**src/rtl/progmem_arbiter_if.sv**
```systemverilog
// Avalon-style read port bundle shared by the two masters and the program-memory slave.
// The arbiter takes the slave modport toward each master and the master modport toward memory.
interface progmem_arbiter_if #(
  parameter int unsigned ADDR_W = 12
) ();
  logic [ADDR_W-1:0] address;
  logic              read;
  logic [31:0]       readdata;
  logic [1:0]        response;
  logic              waitrequest;

  modport master (output address, read, input readdata, response, waitrequest);
  modport slave  (input address, read, output readdata, response, waitrequest);
endinterface

```
**src/rtl/progmem_arbiter.sv**
```systemverilog
// Two-master round-robin read arbiter in front of one program-memory port, with a
// stall watchdog that forces an SLVERR completion when the slave never answers.
module progmem_arbiter #(
  parameter int unsigned ADDR_W   = 12,
  parameter int unsigned TIMEOUT  = 64,
  parameter int unsigned ERRCNT_W = 8
) (
  input  logic                clk,
  input  logic                rst_n,
  progmem_arbiter_if.slave    m0,
  progmem_arbiter_if.slave    m1,
  progmem_arbiter_if.master   s,
  output logic                busy,
  output logic [ERRCNT_W-1:0] timeout_count
);

  localparam int unsigned     WD_W      = (TIMEOUT > 2) ? $clog2(TIMEOUT) : 1;
  localparam int unsigned     WD_LAST_I = (TIMEOUT == 0) ? 0 : TIMEOUT - 1;
  localparam logic [WD_W-1:0] WD_LAST   = WD_W'(WD_LAST_I);
  localparam logic [1:0]      RESP_OK     = 2'b00;
  localparam logic [1:0]      RESP_SLVERR = 2'b10;

  typedef enum logic [1:0] {ST_IDLE, ST_BUSY, ST_TERM} state_e;

  state_e                state_q, state_d;
  logic                  owner_q, owner_d;
  logic                  last_q, last_d;
  logic [WD_W-1:0]       wd_q, wd_d;
  logic [ERRCNT_W-1:0]   tcnt_q, tcnt_d;

  logic                  own_read;
  logic [ADDR_W-1:0]     own_addr;

  assign own_read      = owner_q ? m1.read    : m0.read;
  assign own_addr      = owner_q ? m1.address : m0.address;
  assign timeout_count = tcnt_q;

  // State and bookkeeping registers; last_q=1 lets master 0 win the first tie.
  always_ff @(posedge clk or negedge rst_n) begin
    if (!rst_n) begin
      state_q <= ST_IDLE;
      owner_q <= 1'b0;
      last_q  <= 1'b1;
      wd_q    <= '0;
      tcnt_q  <= '0;
    end else begin
      state_q <= state_d;
      owner_q <= owner_d;
      last_q  <= last_d;
      wd_q    <= wd_d;
      tcnt_q  <= tcnt_d;
    end
  end

  // Next-state: registered grant in IDLE, completion/abandon/watchdog in BUSY.
  always_comb begin
    state_d = state_q;
    owner_d = owner_q;
    last_d  = last_q;
    wd_d    = wd_q;
    tcnt_d  = tcnt_q;
    unique case (state_q)
      ST_IDLE: begin
        wd_d = '0;
        if (m0.read && m1.read) begin
          owner_d = ~last_q;
          state_d = ST_BUSY;
        end else if (m0.read) begin
          owner_d = 1'b0;
          state_d = ST_BUSY;
        end else if (m1.read) begin
          owner_d = 1'b1;
          state_d = ST_BUSY;
        end
      end
      ST_BUSY: begin
        if (!own_read || !s.waitrequest) begin
          state_d = ST_IDLE;
          last_d  = owner_q;
          wd_d    = '0;
        end else if (TIMEOUT != 0) begin
          if (wd_q == WD_LAST) begin
            state_d = ST_TERM;
          end else begin
            wd_d = wd_q + WD_W'(1);
          end
        end
      end
      ST_TERM: begin
        state_d = ST_IDLE;
        last_d  = owner_q;
        wd_d    = '0;
        if (tcnt_q != '1) begin
          tcnt_d = tcnt_q + ERRCNT_W'(1);
        end
      end
      default: state_d = ST_IDLE;
    endcase
  end

  // Outputs: owner sees the slave in BUSY, a forced SLVERR in TERM; everyone else stalls.
  always_comb begin
    busy           = 1'b0;
    s.read         = 1'b0;
    s.address      = '0;
    m0.waitrequest = 1'b1;
    m0.readdata    = '0;
    m0.response    = RESP_OK;
    m1.waitrequest = 1'b1;
    m1.readdata    = '0;
    m1.response    = RESP_OK;
    unique case (state_q)
      ST_BUSY: begin
        busy      = 1'b1;
        s.read    = own_read;
        s.address = own_addr;
        if (owner_q) begin
          m1.waitrequest = s.waitrequest;
          m1.readdata    = s.readdata;
          m1.response    = s.response;
        end else begin
          m0.waitrequest = s.waitrequest;
          m0.readdata    = s.readdata;
          m0.response    = s.response;
        end
      end
      ST_TERM: begin
        busy = 1'b1;
        if (owner_q) begin
          m1.waitrequest = 1'b0;
          m1.response    = RESP_SLVERR;
        end else begin
          m0.waitrequest = 1'b0;
          m0.response    = RESP_SLVERR;
        end
      end
      default: ;
    endcase
  end

endmodule

```
**src/flat_wrapper.sv**
```systemverilog
// flat-port wrapper written by rule: the top's interface ports become plain ports
module progmem_arbiter_flat 
#(
  parameter int unsigned ADDR_W   = 12,
  parameter int unsigned TIMEOUT  = 64,
  parameter int unsigned ERRCNT_W = 8
)
  (clk, rst_n, busy, timeout_count, m0_address, m0_read, m0_readdata, m0_response, m0_waitrequest, m1_address, m1_read, m1_readdata, m1_response, m1_waitrequest, s_address, s_read, s_readdata, s_response, s_waitrequest);
  progmem_arbiter_if #(.ADDR_W(ADDR_W)) m0_i ();
  progmem_arbiter_if #(.ADDR_W(ADDR_W)) m1_i ();
  progmem_arbiter_if #(.ADDR_W(ADDR_W)) s_i ();
  input  logic clk;
  input  logic rst_n;
  output logic busy;
  output logic [ERRCNT_W-1:0] timeout_count;
  input wire logic [$bits(m0_i.address)-1:0] m0_address;
  input wire logic [$bits(m0_i.read)-1:0] m0_read;
  output wire logic [$bits(m0_i.readdata)-1:0] m0_readdata;
  output wire logic [$bits(m0_i.response)-1:0] m0_response;
  output wire logic [$bits(m0_i.waitrequest)-1:0] m0_waitrequest;
  input wire logic [$bits(m1_i.address)-1:0] m1_address;
  input wire logic [$bits(m1_i.read)-1:0] m1_read;
  output wire logic [$bits(m1_i.readdata)-1:0] m1_readdata;
  output wire logic [$bits(m1_i.response)-1:0] m1_response;
  output wire logic [$bits(m1_i.waitrequest)-1:0] m1_waitrequest;
  output wire logic [$bits(s_i.address)-1:0] s_address;
  output wire logic [$bits(s_i.read)-1:0] s_read;
  input wire logic [$bits(s_i.readdata)-1:0] s_readdata;
  input wire logic [$bits(s_i.response)-1:0] s_response;
  input wire logic [$bits(s_i.waitrequest)-1:0] s_waitrequest;
  assign m0_i.address = m0_address;
  assign m0_i.read = m0_read;
  assign m0_readdata = m0_i.readdata;
  assign m0_response = m0_i.response;
  assign m0_waitrequest = m0_i.waitrequest;
  assign m1_i.address = m1_address;
  assign m1_i.read = m1_read;
  assign m1_readdata = m1_i.readdata;
  assign m1_response = m1_i.response;
  assign m1_waitrequest = m1_i.waitrequest;
  assign s_address = s_i.address;
  assign s_read = s_i.read;
  assign s_i.readdata = s_readdata;
  assign s_i.response = s_response;
  assign s_i.waitrequest = s_waitrequest;
  progmem_arbiter #(.ADDR_W(ADDR_W), .TIMEOUT(TIMEOUT), .ERRCNT_W(ERRCNT_W)) u_core (.clk(clk), .rst_n(rst_n), .m0(m0_i), .m1(m1_i), .s(s_i), .busy(busy), .timeout_count(timeout_count));
endmodule
```
**config.mk**
```make
export PLATFORM = ihp-sg13g2
export DESIGN_NAME = progmem_arbiter_flat
export DESIGN_NICKNAME = d
export VERILOG_FILES = /design/src/rtl/progmem_arbiter_if.sv /design/src/rtl/progmem_arbiter.sv /design/src/flat_wrapper.sv
export SDC_FILE = /design/constraint.sdc
export NUM_CORES = 1
export LEC_CHECK = 0
export BUFFER_PORTS_ARGS = -buffer_cell sg13g2_buf_2
export CAP_MARGIN = 20
export CELL_PAD_IN_SITES_DETAIL_PLACEMENT = 0
export CELL_PAD_IN_SITES_GLOBAL_PLACEMENT = 1
export CORE_UTILIZATION = 24
export DETAILED_ROUTE_END_ITERATION = 12
export PLACE_DENSITY_LB_ADDON = 0.1
export SLEW_MARGIN = 20
export SYNTH_ARGS = -nofsm -noshare
export SYNTH_HDL_FRONTEND = slang
export SYNTH_SLANG_ARGS = --single-unit
```
**constraint.sdc**
```tcl
create_clock -name clk -period 0.9 [get_ports clk]
set_input_delay 0.045 -clock clk [delete_from_list [all_inputs] [get_ports clk]]
set_output_delay 0.045 -clock clk [all_outputs]
set_load 0.01 [all_outputs]
```
**ihp-sg13g2_excerpts/config.mk**
```make
# Some lines of ihp-sg13g2/config.mk
# The design's config.mk overrides what is set with ?=.
export DONT_USE_CELLS += \
sg13g2_lgcp_1 \
sg13g2_sighold \
sg13g2_slgcp_1 \
sg13g2_dfrbp_2
export MIN_ROUTING_LAYER    ?= Metal2
export MAX_ROUTING_LAYER    ?= Metal5
```
**ihp-sg13g2_excerpts/tech.lef**
```lef
# Some lines of ihp-sg13g2/lef/sg13g2_tech.lef
LAYER Metal2
  TYPE ROUTING ;
  DIRECTION VERTICAL ;
  PITCH 0.48 ;
  WIDTH 0.20 ;
END Metal2
LAYER Metal3
  TYPE ROUTING ;
  DIRECTION HORIZONTAL ;
  PITCH 0.42 ;
  WIDTH 0.20 ;
END Metal3
LAYER Metal4
  TYPE ROUTING ;
  DIRECTION VERTICAL ;
  PITCH 0.48 ;
  WIDTH 0.20 ;
END Metal4
LAYER Metal5
  TYPE ROUTING ;
  DIRECTION HORIZONTAL ;
  PITCH 0.42 ;
  WIDTH 0.20 ;
END Metal5
# Some lines of ihp-sg13g2/lef/sg13g2_stdcell.lef
SITE CoreSite
  CLASS CORE ;
  SIZE 0.48 BY 3.78 ;
END CoreSite
```
**ihp-sg13g2_excerpts/setRC.tcl**
```tcl
# Some lines of ihp-sg13g2/setRC.tcl
# Resistance in kohm and capacitance in pF, per um of wire. Final timing uses extracted values instead.
set_layer_rc -layer Metal2 -resistance 2.53519E-03 -capacitance 1.69121E-04
set_layer_rc -layer Metal3 -resistance 1.54329E-03 -capacitance 1.82832E-04
set_layer_rc -layer Metal4 -resistance 6.31424E-04 -capacitance 1.66454E-04
set_layer_rc -layer Metal5 -resistance 6.84051E-04 -capacitance 8.57431E-05
set_wire_rc -signal -resistance 2.07259E-03 -capacitance 1.73072E-04
set_wire_rc -clock -resistance 2.48603E-03 -capacitance 1.44812E-04
```
**ihp-sg13g2_excerpts/cells.lib**
```liberty
/* Parts of the Liberty data used for synthesis and timing (excerpt, values as in the source).
   Cells: for some kinds of gate, the type with the most instances after synthesis of the first run.
   It also covers part of the worst setup path after synthesis of the first run. Delay tables are
   given for some arcs of that path. Where several tables fit an arc's edges, the slowest sets its
   delay; tables that set no delay on this path are left out. Everything else is left out. */
/* ihp-sg13g2/lib/sg13g2_stdcell_typ_1p20V_25C.lib */
library (sg13g2_stdcell_typ_1p20V_25C) {
  delay_model : table_lookup;
  capacitive_load_unit (1,pf);
  leakage_power_unit : "1pW";
  time_unit : "1ns";
  voltage_unit : "1V";
  nom_temperature : 25;
  nom_voltage : 1.2;
  operating_conditions (sg13g2_stdcell_typ_1p20V_25C) {
    process : 1;
    temperature : 25;
    voltage : 1.2;
  }
  lu_table_template (TIMING_DELAY_7x7ds1) {
    variable_1 : input_net_transition;
    variable_2 : total_output_net_capacitance;
  }
  cell (sg13g2_a21oi_1) {
    area : 9.072;
    cell_leakage_power : 114.477;
    pin (Y) {
      direction : "output";
      function : "!((A1*A2)+B1)";
    }
    pin (A1) {
      direction : "input";
      capacitance : 0.00301392;
    }
    pin (A2) {
      direction : "input";
      capacitance : 0.00304949;
    }
    pin (B1) {
      direction : "input";
      capacitance : 0.00287829;
    }
  }
  cell (sg13g2_and2_1) {
    area : 9.072;
    cell_leakage_power : 137.61;
    pin (X) {
      direction : "output";
      function : "(A*B)";
    }
    pin (A) {
      direction : "input";
      capacitance : 0.00254256;
    }
    pin (B) {
      direction : "input";
      capacitance : 0.00253612;
    }
  }
  cell (sg13g2_dfrbpq_1) {
    area : 48.9888;
    cell_leakage_power : 510.516;
    pin (Q) {
      direction : "output";
      function : "IQ";
    }
    pin (CLK) {
      direction : "input";
      capacitance : 0.00276968;
    }
    pin (D) {
      direction : "input";
      capacitance : 0.00141962;
    }
    pin (RESET_B) {
      direction : "input";
      capacitance : 0.00508666;
    }
    ff (IQ,IQN) {
      clear : "RESET_B'";
      clocked_on : "CLK";
      next_state : "D";
    }
  }
  cell (sg13g2_mux2_1) {
    area : 18.144;
    pin (X) {
      direction : "output";
      function : "(!S*A0)+(S*A1)";
      timing () {
        related_pin : "S";
        timing_sense : negative_unate;
        timing_type : combinational;
        when : "(A0 * !A1)";
        cell_fall (TIMING_DELAY_7x7ds1) {
          index_1 ("0.0186, 0.0966, 0.174, 0.3294, 0.6408, 1.263, 2.5074");
          index_2 ("0.001, 0.0234, 0.039, 0.0648, 0.108, 0.18, 0.3");
          values ( \
            "0.138607, 0.204684, 0.240811, 0.299048, 0.395457, 0.555442, 0.821987", \
            "0.171992, 0.237997, 0.274246, 0.332492, 0.428918, 0.58914, 0.855724", \
            "0.193266, 0.259153, 0.295551, 0.353757, 0.450214, 0.610351, 0.876965", \
            "0.223782, 0.289763, 0.326061, 0.384371, 0.480781, 0.640974, 0.90745", \
            "0.268417, 0.334422, 0.370815, 0.429111, 0.525507, 0.685743, 0.952196", \
            "0.330238, 0.396961, 0.433315, 0.491585, 0.588106, 0.748273, 1.01484", \
            "0.412935, 0.481315, 0.517845, 0.576458, 0.672935, 0.833431, 1.0999" \
          );
        }
      }
    }
    pin (A0) {
      direction : "input";
      capacitance : 0.00278055;
    }
    pin (A1) {
      direction : "input";
      capacitance : 0.00288461;
    }
    pin (S) {
      direction : "input";
      capacitance : 0.00505031;
    }
  }
  cell (sg13g2_nand2_1) {
    area : 7.2576;
    cell_leakage_power : 81.2456;
    pin (Y) {
      direction : "output";
      function : "!(A*B)";
      timing () {
        related_pin : "B";
        timing_sense : negative_unate;
        timing_type : combinational;
        cell_rise (TIMING_DELAY_7x7ds1) {
          index_1 ("0.0186, 0.0966, 0.174, 0.3294, 0.6408, 1.263, 2.5074");
          index_2 ("0.001, 0.0234, 0.039, 0.0648, 0.108, 0.18, 0.3");
          values ( \
            "0.0264791, 0.090237, 0.133536, 0.204924, 0.324401, 0.523744, 0.855106", \
            "0.0522366, 0.133473, 0.178013, 0.249646, 0.36911, 0.568743, 0.899858", \
            "0.0659379, 0.1681, 0.217453, 0.29175, 0.411651, 0.610547, 0.942475", \
            "0.0840519, 0.222351, 0.284003, 0.369849, 0.497313, 0.699015, 1.03054", \
            "0.106256, 0.301444, 0.384298, 0.495999, 0.649235, 0.869541, 1.20945", \
            "0.131124, 0.403961, 0.522651, 0.673976, 0.877915, 1.15026, 1.53505", \
            "0.154918, 0.530652, 0.699457, 0.919187, 1.20134, 1.57142, 2.06205" \
          );
        }
      }
    }
    pin (A) {
      direction : "input";
      capacitance : 0.00288593;
    }
    pin (B) {
      direction : "input";
      capacitance : 0.00297812;
    }
  }
  cell (sg13g2_nor2_1) {
    area : 7.2576;
    cell_leakage_power : 82.9235;
    pin (Y) {
      direction : "output";
      function : "!(A+B)";
    }
    pin (A) {
      direction : "input";
      capacitance : 0.00304068;
    }
    pin (B) {
      direction : "input";
      capacitance : 0.00291906;
    }
  }
  cell (sg13g2_nor2b_1) {
    area : 9.072;
    pin (Y) {
      direction : "output";
      function : "!(A+!B_N)";
      timing () {
        related_pin : "B_N";
        timing_sense : positive_unate;
        timing_type : combinational;
        cell_rise (TIMING_DELAY_7x7ds1) {
          index_1 ("0.0186, 0.0966, 0.174, 0.3294, 0.6408, 1.263, 2.5074");
          index_2 ("0.001, 0.0234, 0.039, 0.0648, 0.108, 0.18, 0.3");
          values ( \
            "0.0718906, 0.203199, 0.292994, 0.441362, 0.689935, 1.10338, 1.79305", \
            "0.105429, 0.236985, 0.327056, 0.475574, 0.724119, 1.13847, 1.82787", \
            "0.126989, 0.258726, 0.348764, 0.49739, 0.746092, 1.15988, 1.85035", \
            "0.15766, 0.290193, 0.380441, 0.529099, 0.777586, 1.19165, 1.88131", \
            "0.199678, 0.335331, 0.425212, 0.574097, 0.822785, 1.23694, 1.92687", \
            "0.257633, 0.399417, 0.489182, 0.638048, 0.887326, 1.3009, 1.99071", \
            "0.33249, 0.488753, 0.578974, 0.728364, 0.977157, 1.39116, 2.08124" \
          );
        }
      }
    }
    pin (A) {
      direction : "input";
      capacitance : 0.00292348;
    }
    pin (B_N) {
      direction : "input";
      capacitance : 0.00226593;
    }
  }
}
```
* Cells and area after synthesis of the first run, for the excerpt's cell types
** Instances and area
- and2_1 :: number 67, area of all instances 607.8 um2
- nand2_1 :: number 39, area of all instances 283.0 um2
- a21oi_1 :: number 24, area of all instances 217.7 um2
- dfrbpq_1 :: number 18, area of all instances 881.8 um2
- nor2_1 :: number 10, area of all instances 72.6 um2
- mux2_1 :: number 4, area of all instances 72.6 um2
- nor2b_1 :: number 3, area of all instances 27.2 um2
- other types (17) :: number 57, area of all instances 533.3 um2
- total :: number 222, area of all instances 2696.0 um2

* Cell delays on the worst setup path before layout of the first run
OpenSTA, ideal clock, no wires.
** Start of the path
- Path kind :: register to register
- Launch clock arrival :: 0.0000 ns
** Arcs
- dfrbpq_1 :: arc CLK->Q, edge in and out rise->rise, input slew 0.0000 ns, fanout 7, load capacitance 0.0199 pF, cell delay 0.2022 ns
- nor2b_1 :: arc B_N->Y, edge in and out rise->rise, input slew 0.0896 ns, fanout 4, load capacitance 0.0113 pF, cell delay 0.1630 ns
- nand3_1 :: arc B->Y, edge in and out rise->fall, input slew 0.1176 ns, fanout 6, load capacitance 0.0177 pF, cell delay 0.1941 ns
- nand2_1 :: arc B->Y, edge in and out fall->rise, input slew 0.1719 ns, fanout 1, load capacitance 0.0051 pF, cell delay 0.0841 ns
- mux2_1 :: arc S->X, edge in and out rise->fall, input slew 0.0625 ns, fanout 1, load capacitance 0.0014 pF, cell delay 0.1587 ns
** End of the path
- Arrival time :: 0.8021 ns
- Data required time :: 0.7778 ns
- Path slack :: -0.0243 ns

==> impl_metrics.tcl, run 1 <==
set metrics [dict create \
    grt_pass1_wl_um 14600 \
    gp_congestion 0.466 \
    stdcell_area_mm2 0.00532 \
    synth_flop_cell "dfrbpq_1" \
    p_leak_nw 387 \
    status "finished with violations" \
    path_cells "nand2b_1 -> buf_8 -> nor2_2 -> buf_8 -> buf_8 -> and2_1 -> buf_2" \
    vias 2107 \
    tap_cells 0 \
    clkSlewWorstSetupHoldPaths_ns 0.04 \
    startpoint_type "register" \
    fin_skew_ns 0.00356 \
    syn_avg_cell_area_um2 12.1 \
    drtIter0Drc 116 \
    syn-num-nets 285 \
    slew_violations 0 \
    drv_fanout 0 \
    drv_cap 0 \
    hold_path.class "primary input to register" \
    cts_sinks 18 \
    worstHoldStart "m1_read" \
    crit_family "buffers and inverters" \
    finalSetupViolCount 97 \
    clock_latency_ns 0.19 \
    cp_num_buf_inv 4 \
    vias_per_cell 4.84 \
    antenna_found_initial 0 \
    holdWs_ns 0.0473 \
    yosysWarnings 1 \
    synth_cells 222 \
    crit_start "u_core.state_q[1]$_DFFE_PN0P_" \
    drive_above_1_share_pct 53.6 \
    h-tree-depth 2 \
    peakVddDrop_mv 12.7 \
    pwr_density_cell_mw_per_mm2 953 \
    ys_ff_latch 18 \
    wl_per_cell_um 24.0 \
    finalWorstSetupSlack_ns -0.174 \
    syn_area_mm2 0.00270 \
    io_pins 155 \
    std_cell_rows 27 \
    grt_max_degree 9 \
    min_period_ns 1.07 \
    final_hold_viol_count 0 \
    firstDrtPassIters 4 \
    die_h_um 141 \
    max_slew.worst_pin.slew_ns 0.154 \
    metal2_length_um 5720 \
    timing.critical_path.mode_cell "buf_8" \
    final_cell_mix "buf_2, and2_1, nand2_1" \
    dp_hpwl_um 8490 \
    grt_pass1_vias 2070 \
    end_kind "output pin" \
    slowest_delay_ns 0.18 \
    root_buffer "buf_4" \
    yosysSeqAreaShare_pct 32.7 \
    cts_buffers 5 \
    die-width_um 141 \
    failed_checks "setup timing" \
    core_area_mm2 0.0108 \
    drc_errors 0 \
    diodes 0 \
    layout_commonest_cell "buf_2" \
    metal3_length_um 4640 \
    hold_buffers 0 \
    ant_nets 0 \
    placed_area_mm2 0.00437 \
    maxSlewHeadroom_pct 93.9 \
    dieArea_mm2 0.0199 \
    clock.fmax_ghz 0.931 \
    nets 498 \
    track_usage_pct 6.51 \
    critical_path_class "register to output pin" \
    rsz0062_at_grt "yes" \
    ys_types 24 \
    overflow 0 \
    rr_startpoint "u_core.state_q[1]$_DFFE_PN0P_" \
    portBuffers 154 \
    route.metal4.wl_um 93 \
    slowest_stage "dfrbpq_2" \
    drt_wl_total_um 10500 \
    cts_tree "done" \
    initial_core_util_pct 25.0 \
    cp_data_required_time_ns 0.85 \
    power_mw 5.07 \
    syn_to_final_growth_pct 97.4 \
    cts_buffer_depth 2 \
    min_period_over_period_pct 119 \
    crit_fanout 4 \
    worstPathArrival_ns 1.03 \
]
[sequential cells by signal, summed over array words and instances (netlist names)]
name / flops
u_core.last_q: 1
u_core.owner_q: 1
u_core.state_q: 2
u_core.timeout_count: 8
u_core.wd_q: 6
[worst register-to-register path, stage delays in order, from the launching register on]
cell and delay, ns:
dfrbpq_2 0.19, buf_2 0.07, buf_8 0.07, buf_8 0.06
nand2b_2 0.06, buf_2 0.09, nor3_2 0.10, nand2_1 0.09
mux2_1 0.14
[layer usage]
| layer | up-vias | global-route usage, % | share of wire, % |
|---|---|---|---|
| Metal2 | 936 | 16.4 | 55 |
| Metal3 | 12 | 10.2 | 44 |
| Metal1 | 1159 | - | - |
| Metal5 | - | 0 | 0 |
| Metal4 | 0 | 0.211 | 0.89 |
[cells by family after synthesis]
| logic type | after synthesis | share of synthesized area [%] |
|---|---|---|
| AO/OA/AOI/OAI | 35 | 12.2 |
| buffers and inverters | 21 | 5.65 |
| flip-flops | 18 | 32.7 |
| multiplexers | 5 | 3.43 |
| AND/OR/NAND/NOR | 143 | 46.0 |
[Yosys cell counts, types with 2 or more instances]
| library cell | count | area [um^2] |
|---|---|---|
| and2_1 | 67 | 608 |
| nand2_1 | 39 | 283 |
| a21oi_1 | 24 | 218 |
| dfrbpq_1 | 18 | 882 |
| inv_1 | 10 | 54.4 |
| nor2_1 | 10 | 72.6 |
| buf_1 | 9 | 65.3 |
| nand3_1 | 8 | 72.6 |
| nand2b_1 | 6 | 54.4 |
| o21ai_1 | 6 | 54.4 |
| a22oi_1 | 4 | 43.4 |
| mux2_1 | 4 | 72.6 |
| nand4_1 | 3 | 32.7 |
| nor2b_1 | 3 | 27.2 |
| nor2_2 | 2 | 21.8 |
[layout make-up]
cell class / instances / area, um^2
multi-input cells: 183 / 1800
clock inverters: 2 / 10.9
repair buffers: 217 / 2480
clock buffers: 5 / 72.6
flip-flops and latches: 18 / 887
inverters: 10 / 67.1
fillers: 673 / 5460
[worst paths after layout]
check | depth (start not counted) | slack (ns) | to
max in group asynchronous | 2 | 0.60 | u_core.timeout_count[3]$_DFFE_PN0P_
worst min-delay path | 3 | 0.05 | u_core.owner_q$_DFFE_PN0P_
worst max register to register | 8 | -0.09 | u_core.timeout_count[6]$_DFFE_PN0P_
min in group asynchronous | 1 | 0.08 | u_core.wd_q[4]$_DFFE_PN0P_
worst max-delay path | 7 | -0.17 | m1_readdata[22]
worst min register to register | 2 | 0.32 | u_core.wd_q[3]$_DFFE_PN0P_
[power by group]
group,internal (mW),switching (mW)
clock network,0.211,0.204
registers,1.18,0.0330
logic,2.02,1.42
[repair_timing]
action | CTS | global route
hold endpoints to repair | 0 | 0
setup buffers | 11 | 11
cloned | 0 | 0
setup endpoints to repair | 88 | 101
pin swaps | 12 | 72
gates resized for setup | 39 | 53
[stage by stage]
step                      cells  util [%]  setup TNS [ns]  setup slack (ns)
final                       435      49.4          -11.78            -0.174
after global placement      409      40.5         -0.0999          -0.00760
after detailed placement    409      40.5           -1.30           -0.0486
after floorplan             222         -        -0.00974          -0.00667
after CTS                   427      44.8           -8.92            -0.160
after global routing        435      49.4          -17.37            -0.232
No activity file was read; power rests on OpenSTA's default activity.
==> run 2: changes to the inputs <==
--- a/config.mk
+++ b/config.mk
@@ -7,7 +7,7 @@
 export LEC_CHECK = 0
 export BUFFER_PORTS_ARGS = -buffer_cell sg13g2_buf_2
 export CAP_MARGIN = 20
-export CELL_PAD_IN_SITES_DETAIL_PLACEMENT = 0
+export CELL_PAD_IN_SITES_DETAIL_PLACEMENT = 1
 export CELL_PAD_IN_SITES_GLOBAL_PLACEMENT = 1
 export CORE_UTILIZATION = 24
 export DETAILED_ROUTE_END_ITERATION = 12
==> run 2 against run 1 <==
The run still ends with setup timing unresolved. First-iteration DRC count up 31%. Utilization fell by 1.8 points. Global-route usage increased by 1.4 points. Critical path depth down 1. Design area fell by 3.6%. Clock-buffer cell count unchanged. Power decreased by 1.6%. Combinational power is 2% lower. Register-to-register slack better by 0.02 ns. Worst setup slack gained 0.028 ns. Sequential power about the same. Worst hold slack improved by 0.0062 ns.
==> impl_metrics.tcl, run 2 (synthesis gave the netlist of run 1 again) <==
set metrics [dict create \
    root_buffer "buf_4" \
    clock.fmax_ghz 0.956 \
    drv_cap 0 \
    cts_buffer_depth 2 \
    final_core_util_pct 47.6 \
    diodes 0 \
    whs_path_depth 3 \
    peakVddDrop_mv 13.3 \
    metal2_length_um 6570 \
    max_slew.worst_pin.slew_ns 0.159 \
    track_usage_pct 7.87 \
    end_kind "output pin" \
    p_leak_nw 354 \
    cts_sinks 18 \
    finalSetupViolCount 93 \
    pwr_density_cell_mw_per_mm2 973 \
    wl_per_cell_um 28.1 \
    largest_reg_flops 8 \
    drv_fanout 0 \
    dieArea_mm2 0.0199 \
    crit_fanout 4 \
    route.metal4.wl_um 172 \
    final_hold_viol_count 0 \
    ant_nets 0 \
    overflow 0 \
    reg2reg_depth 5 \
    gp_congestion 0.466 \
    syn_to_final_growth_pct 90.2 \
    metal3_length_um 5360 \
    vias 2187 \
    worstPathArrival_ns 1.00 \
    min_period_ns 1.05 \
    cts_tree "done" \
    startpoint_type "register" \
    portBuffers 154 \
    cts_buffers 5 \
    die_h_um 141 \
    layoutNonFillerInstCount 431 \
    min_period_over_period_pct 116 \
    clkSlewWorstSetupHoldPaths_ns 0.04 \
    grt_pass1_wl_um 17400 \
    fin_skew_ns 0.00245 \
    io_pins 155 \
    maxSlewHeadroom_pct 93.6 \
    dp.cells 409 \
    core_area_mm2 0.0108 \
    drt_wl_total_um 12100 \
    die-width_um 141 \
    antenna_found_initial 0 \
    grt_max_degree 9 \
    drtIter0Drc 152 \
    failed_checks "setup timing" \
    clock_latency_ns 0.19 \
    hold_path.class "primary input to register" \
    critical_path_class "register to output pin" \
    vias_per_cell 5.07 \
    h-tree-depth 2 \
    slew_violations 0 \
    layout_commonest_cell "buf_2" \
    fin_tns_setup_ns -9.07 \
    std_cell_rows 27 \
    rsz0062_at_grt "yes" \
    dp_hpwl_um 9720 \
    grt_pass1_vias 2301 \
    initial_core_util_pct 25.0 \
    finalWorstSetupSlack_ns -0.146 \
    cp_data_required_time_ns 0.85 \
    status "finished with violations" \
    tap_cells 0 \
    firstDrtPassIters 4 \
    drc_errors 0 \
    post-place-ws_ns -0.0365 \
    drive_above_1_share_pct 49.9 \
    nets 494 \
    final_cell_mix "buf_2, and2_1, nand2_1" \
]
-- run 2: cell types whose count changed in the layout (fill, tap and decap cells not counted), sizes merged --
cell	previous run	this run
buf	222	218
-- run 2: through the flow --
| stage | cell area (um^2) | hold slack (ns) | total power [mW] |
|---|---|---|---|
| global route | 5130 | 0.0574 | 5.27 |
| global placement | 4370 | 0.247 | 3.56 |
| floorplan | 2700 | 0.142 | 2.34 |
| CTS | 5010 | 0.0457 | 4.83 |
| finish | 5130 | 0.0534 | 4.99 |
| detailed placement | 4370 | 0.249 | 3.56 |
-- run 2: cell type report --
cell class	instances	area [um^2]
sequential	18	887
clock inverter	2	10.9
multi-input combinational	183	1740
inverter	10	56.2
fill	823	5650
timing repair buffer	213	2360
clock buffer	5	72.6
-- run 2: repair_timing --
| action | 4_1_cts | 5_1_grt |
|---|---|---|
| pin swaps | 75 | 5 |
| endpoints found under the setup margin | 86 | 101 |
| hold buffers | 0 | 0 |
| hold endpoints to repair | 0 | 0 |
| setup buffers | 12 | 3 |
| resized for setup | 52 | 15 |
-- run 2: per-layer routing --
layer   vias to the layer above  share of wire (%)  global-route usage [%]
Metal1                     1154                  -                       -
Metal2                     1008                 54                    20.4
Metal3                       25                 44                    11.9
Metal4                        0                1.4                   0.234
Metal5                        -                  0                       0
-- run 2: report_power, final --
part | internal (mW) | switching (mW)
clock network | 0.211 | 0.194
logic | 1.93 | 1.44
registers | 1.18 | 0.0379
-- run 2: worst paths after layout --
kind | startpoint | endpoint | slack, ns
max | u_core.state_q[1]$_DFFE_PN0P_ | m1_readdata[2] | -0.15
min | m1_read | u_core.owner_q$_DFFE_PN0P_ | 0.05
max reg2reg | u_core.state_q[1]$_DFFE_PN0P_ | u_core.wd_q[3]$_DFFE_PN0P_ | -0.07
min reg2reg | u_core.wd_q[3]$_DFFE_PN0P_ | u_core.wd_q[3]$_DFFE_PN0P_ | 0.33
max in group asynchronous | rst_n | u_core.owner_q$_DFFE_PN0P_ | 0.59
min in group asynchronous | rst_n | u_core.timeout_count[6]$_DFFE_PN0P_ | 0.10
-- run 2: worst max-delay path, cell delays in order, from the launching register on --
cell and delay, ns:
dfrbpq_2 0.18, nand2b_2 0.14, nor2_2 0.12, buf_8 0.12
buf_8 0.07, and2_1 0.09, buf_2 0.09
==> run 3: changes to the inputs <==
--- a/config.mk
+++ b/config.mk
@@ -10,6 +10,7 @@
 export CELL_PAD_IN_SITES_DETAIL_PLACEMENT = 1
 export CELL_PAD_IN_SITES_GLOBAL_PLACEMENT = 1
 export CORE_UTILIZATION = 24
+export CTS_BUF_LIST = sg13g2_buf_8
 export DETAILED_ROUTE_END_ITERATION = 12
 export PLACE_DENSITY_LB_ADDON = 0.1
 export SLEW_MARGIN = 20
==> run 3 against run 2 <==
Register-to-register slack barely moved. Non-clock buffer count rose by 3. Sequential cell count did not move. Via count rose by 0.59%. The run still ends with setup timing unresolved. Wire length rose by 1.4%. Cell count rose by 0.70%. Highest routed layer unchanged. Utilization rose by 1.0 points. Clock-buffer cell count did not move. Largest power group unchanged. Sequential power barely moved.
==> impl_metrics.tcl, run 3 (synthesis gave the netlist of run 1 again) <==
set metrics [dict create \
    cts_tree "done" \
    die_h_um 141 \
    core_area_mm2 0.0108 \
    clkSlewWorstSetupHoldPaths_ns 0.03 \
    status "finished with violations" \
    hold_buffers 0 \
    placed_area_mm2 0.00437 \
    final_hold_viol_count 0 \
    syn_to_final_growth_pct 94.3 \
    dieArea_mm2 0.0199 \
    drt_wl_total_um 12300 \
    tap_cells 0 \
    finalSetupViolCount 86 \
    final_cell_mix "buf_2, and2_1, nand2_1" \
    startpoint_type "register" \
    stdcell_area_mm2 0.00524 \
    drc_errors 0 \
    cts_buffers 5 \
    dp_hpwl_um 9720 \
    firstDrtPassIters 4 \
    ant_nets 0 \
    fill_cells 816 \
    maxSlewHeadroom_pct 93.9 \
    initial_core_util_pct 25.0 \
    crit_fanout 4 \
    finalWorstSetupSlack_ns -0.0781 \
    die-width_um 141 \
    min_period_ns 0.978 \
    peakVddDrop_mv 22.0 \
    drtIter0Drc 164 \
    metal2_length_um 6730 \
    diodes 0 \
    antenna_found_initial 0 \
    cts_buffer_depth 2 \
    grt_pass1_vias 2306 \
    failed_checks "setup timing" \
    vias_per_cell 5.07 \
    fin_skew_ns 0.00154 \
    worstPathArrival_ns 0.93 \
    slew_violations 0 \
    gp_congestion 0.466 \
    std_cell_rows 27 \
    min_period_over_period_pct 109 \
    hold_path.class "primary input to register" \
    io_pins 155 \
    clock.fmax_ghz 1.02 \
    final_core_util_pct 48.6 \
    layout_commonest_cell "buf_2" \
    drive_above_1_share_pct 51.6 \
    h-tree-depth 2 \
    rsz0062_at_grt "yes" \
    pwr_density_cell_mw_per_mm2 1010 \
    end_kind "output pin" \
    wl_per_cell_um 28.3 \
    overflow 0 \
    grt_max_degree 9 \
    cts_sinks 18 \
    drv_fanout 0 \
    cp_data_required_time_ns 0.85 \
    root_buffer "buf_8" \
    grt_pass1_wl_um 17500 \
    clock_latency_ns 0.14 \
    max_slew.worst_pin.slew_ns 0.154 \
    track_usage_pct 7.88 \
    drv_cap 0 \
    route.metal4.wl_um 147 \
    metal3_length_um 5390 \
    p_leak_nw 350 \
    largest_reg_flops 8 \
    portBuffers 154 \
    vias 2200 \
    critical_path_class "register to output pin" \
    nets 497 \
]
[run 3: cell count changes in the layout (fill, tap and decap cells not counted), moves of 2 or more]
| cell | before | now |
|---|---|---|
| a21oi_1 | 17 | 15 |
| a21oi_2 | 7 | 9 |
| buf_2 | 161 | 163 |
| buf_4 | 7 | 1 |
| buf_8 | 15 | 21 |
| nor2_1 | 8 | 6 |
| nor2_2 | 4 | 6 |
| nor2b_1 | 2 | 0 |
| nor2b_2 | 1 | 3 |
[run 3: path summary, 6_finish.rpt]
check,start,end,cells past startpoint,slack [ns]
worst max-delay path,u_core.state_q[1]$_DFFE_PN0P_,m1_readdata[2],6,-0.08
worst min-delay path,m1_read,u_core.owner_q$_DFFE_PN0P_,3,0.11
worst max register to register,u_core.state_q[0]$_DFFE_PN0P_,u_core.timeout_count[1]$_DFFE_PN0P_,7,-0.07
worst min register to register,u_core.wd_q[4]$_DFFE_PN0P_,u_core.wd_q[4]$_DFFE_PN0P_,2,0.33
max in group asynchronous,rst_n,u_core.last_q$_DFFE_PN1P_,2,0.54
min in group asynchronous,rst_n,u_core.wd_q[1]$_DFFE_PN0P_,1,0.15
[run 3: repair_timing]
item / in CTS / in global routing
cloned: 0 / 0
setup buffers: 13 / 5
resized for setup: 52 / 25
pin swaps: 73 / 18
endpoints found under the setup margin: 86 / 101
[run 3: per-layer routing]
metal / track usage [%] / share of wire [%]
Metal4: 0.164 / 1.2
Metal5: 0 / 0
Metal2: 20.7 / 55
Metal3: 11.7 / 44
[run 3: area by class of cell]
cell class,instances,area [um^2],area share [%]
timing repair buffer,216,2400,45.8
clock buffer,5,118,2.25
inverter,10,56.2,1.07
sequential,18,887,16.9
clock inverter,2,10.9,0.208
multi-input combinational,183,1770,33.7
[run 3: stage by stage]
stage / setup WS [ns] / TNS, ns / instances / hold slack (ns) / power [mW]
6_report: -0.0781 / -3.72 / 434 / 0.106 / 5.28
4_1_cts: -0.132 / -7.72 / 429 / 0.100 / 5.07
2_1_floorplan: -0.00667 / -0.00974 / 222 / 0.142 / 2.34
3_3_place_gp: -0.00760 / -0.0999 / 409 / 0.247 / 3.56
3_5_place_dp: -0.0365 / -0.982 / 409 / 0.249 / 3.56
5_1_grt: -0.149 / -9.54 / 434 / 0.117 / 5.57
[run 3: power breakdown]
group / internal [mW] / switching, mW / total [mW]
clock network: 0.415 / 0.218 / 0.633
registers: 1.19 / 0.0405 / 1.23
logic: 1.96 / 1.45 / 3.42
[run 3: worst max-delay path, cell delays in order, from the launching register on]
cell,delay [ns]
dfrbpq_2,0.18
nand2b_2,0.14
nor2_2,0.12
buf_8,0.12
buf_8,0.07
and2_1,0.09
buf_2,0.09
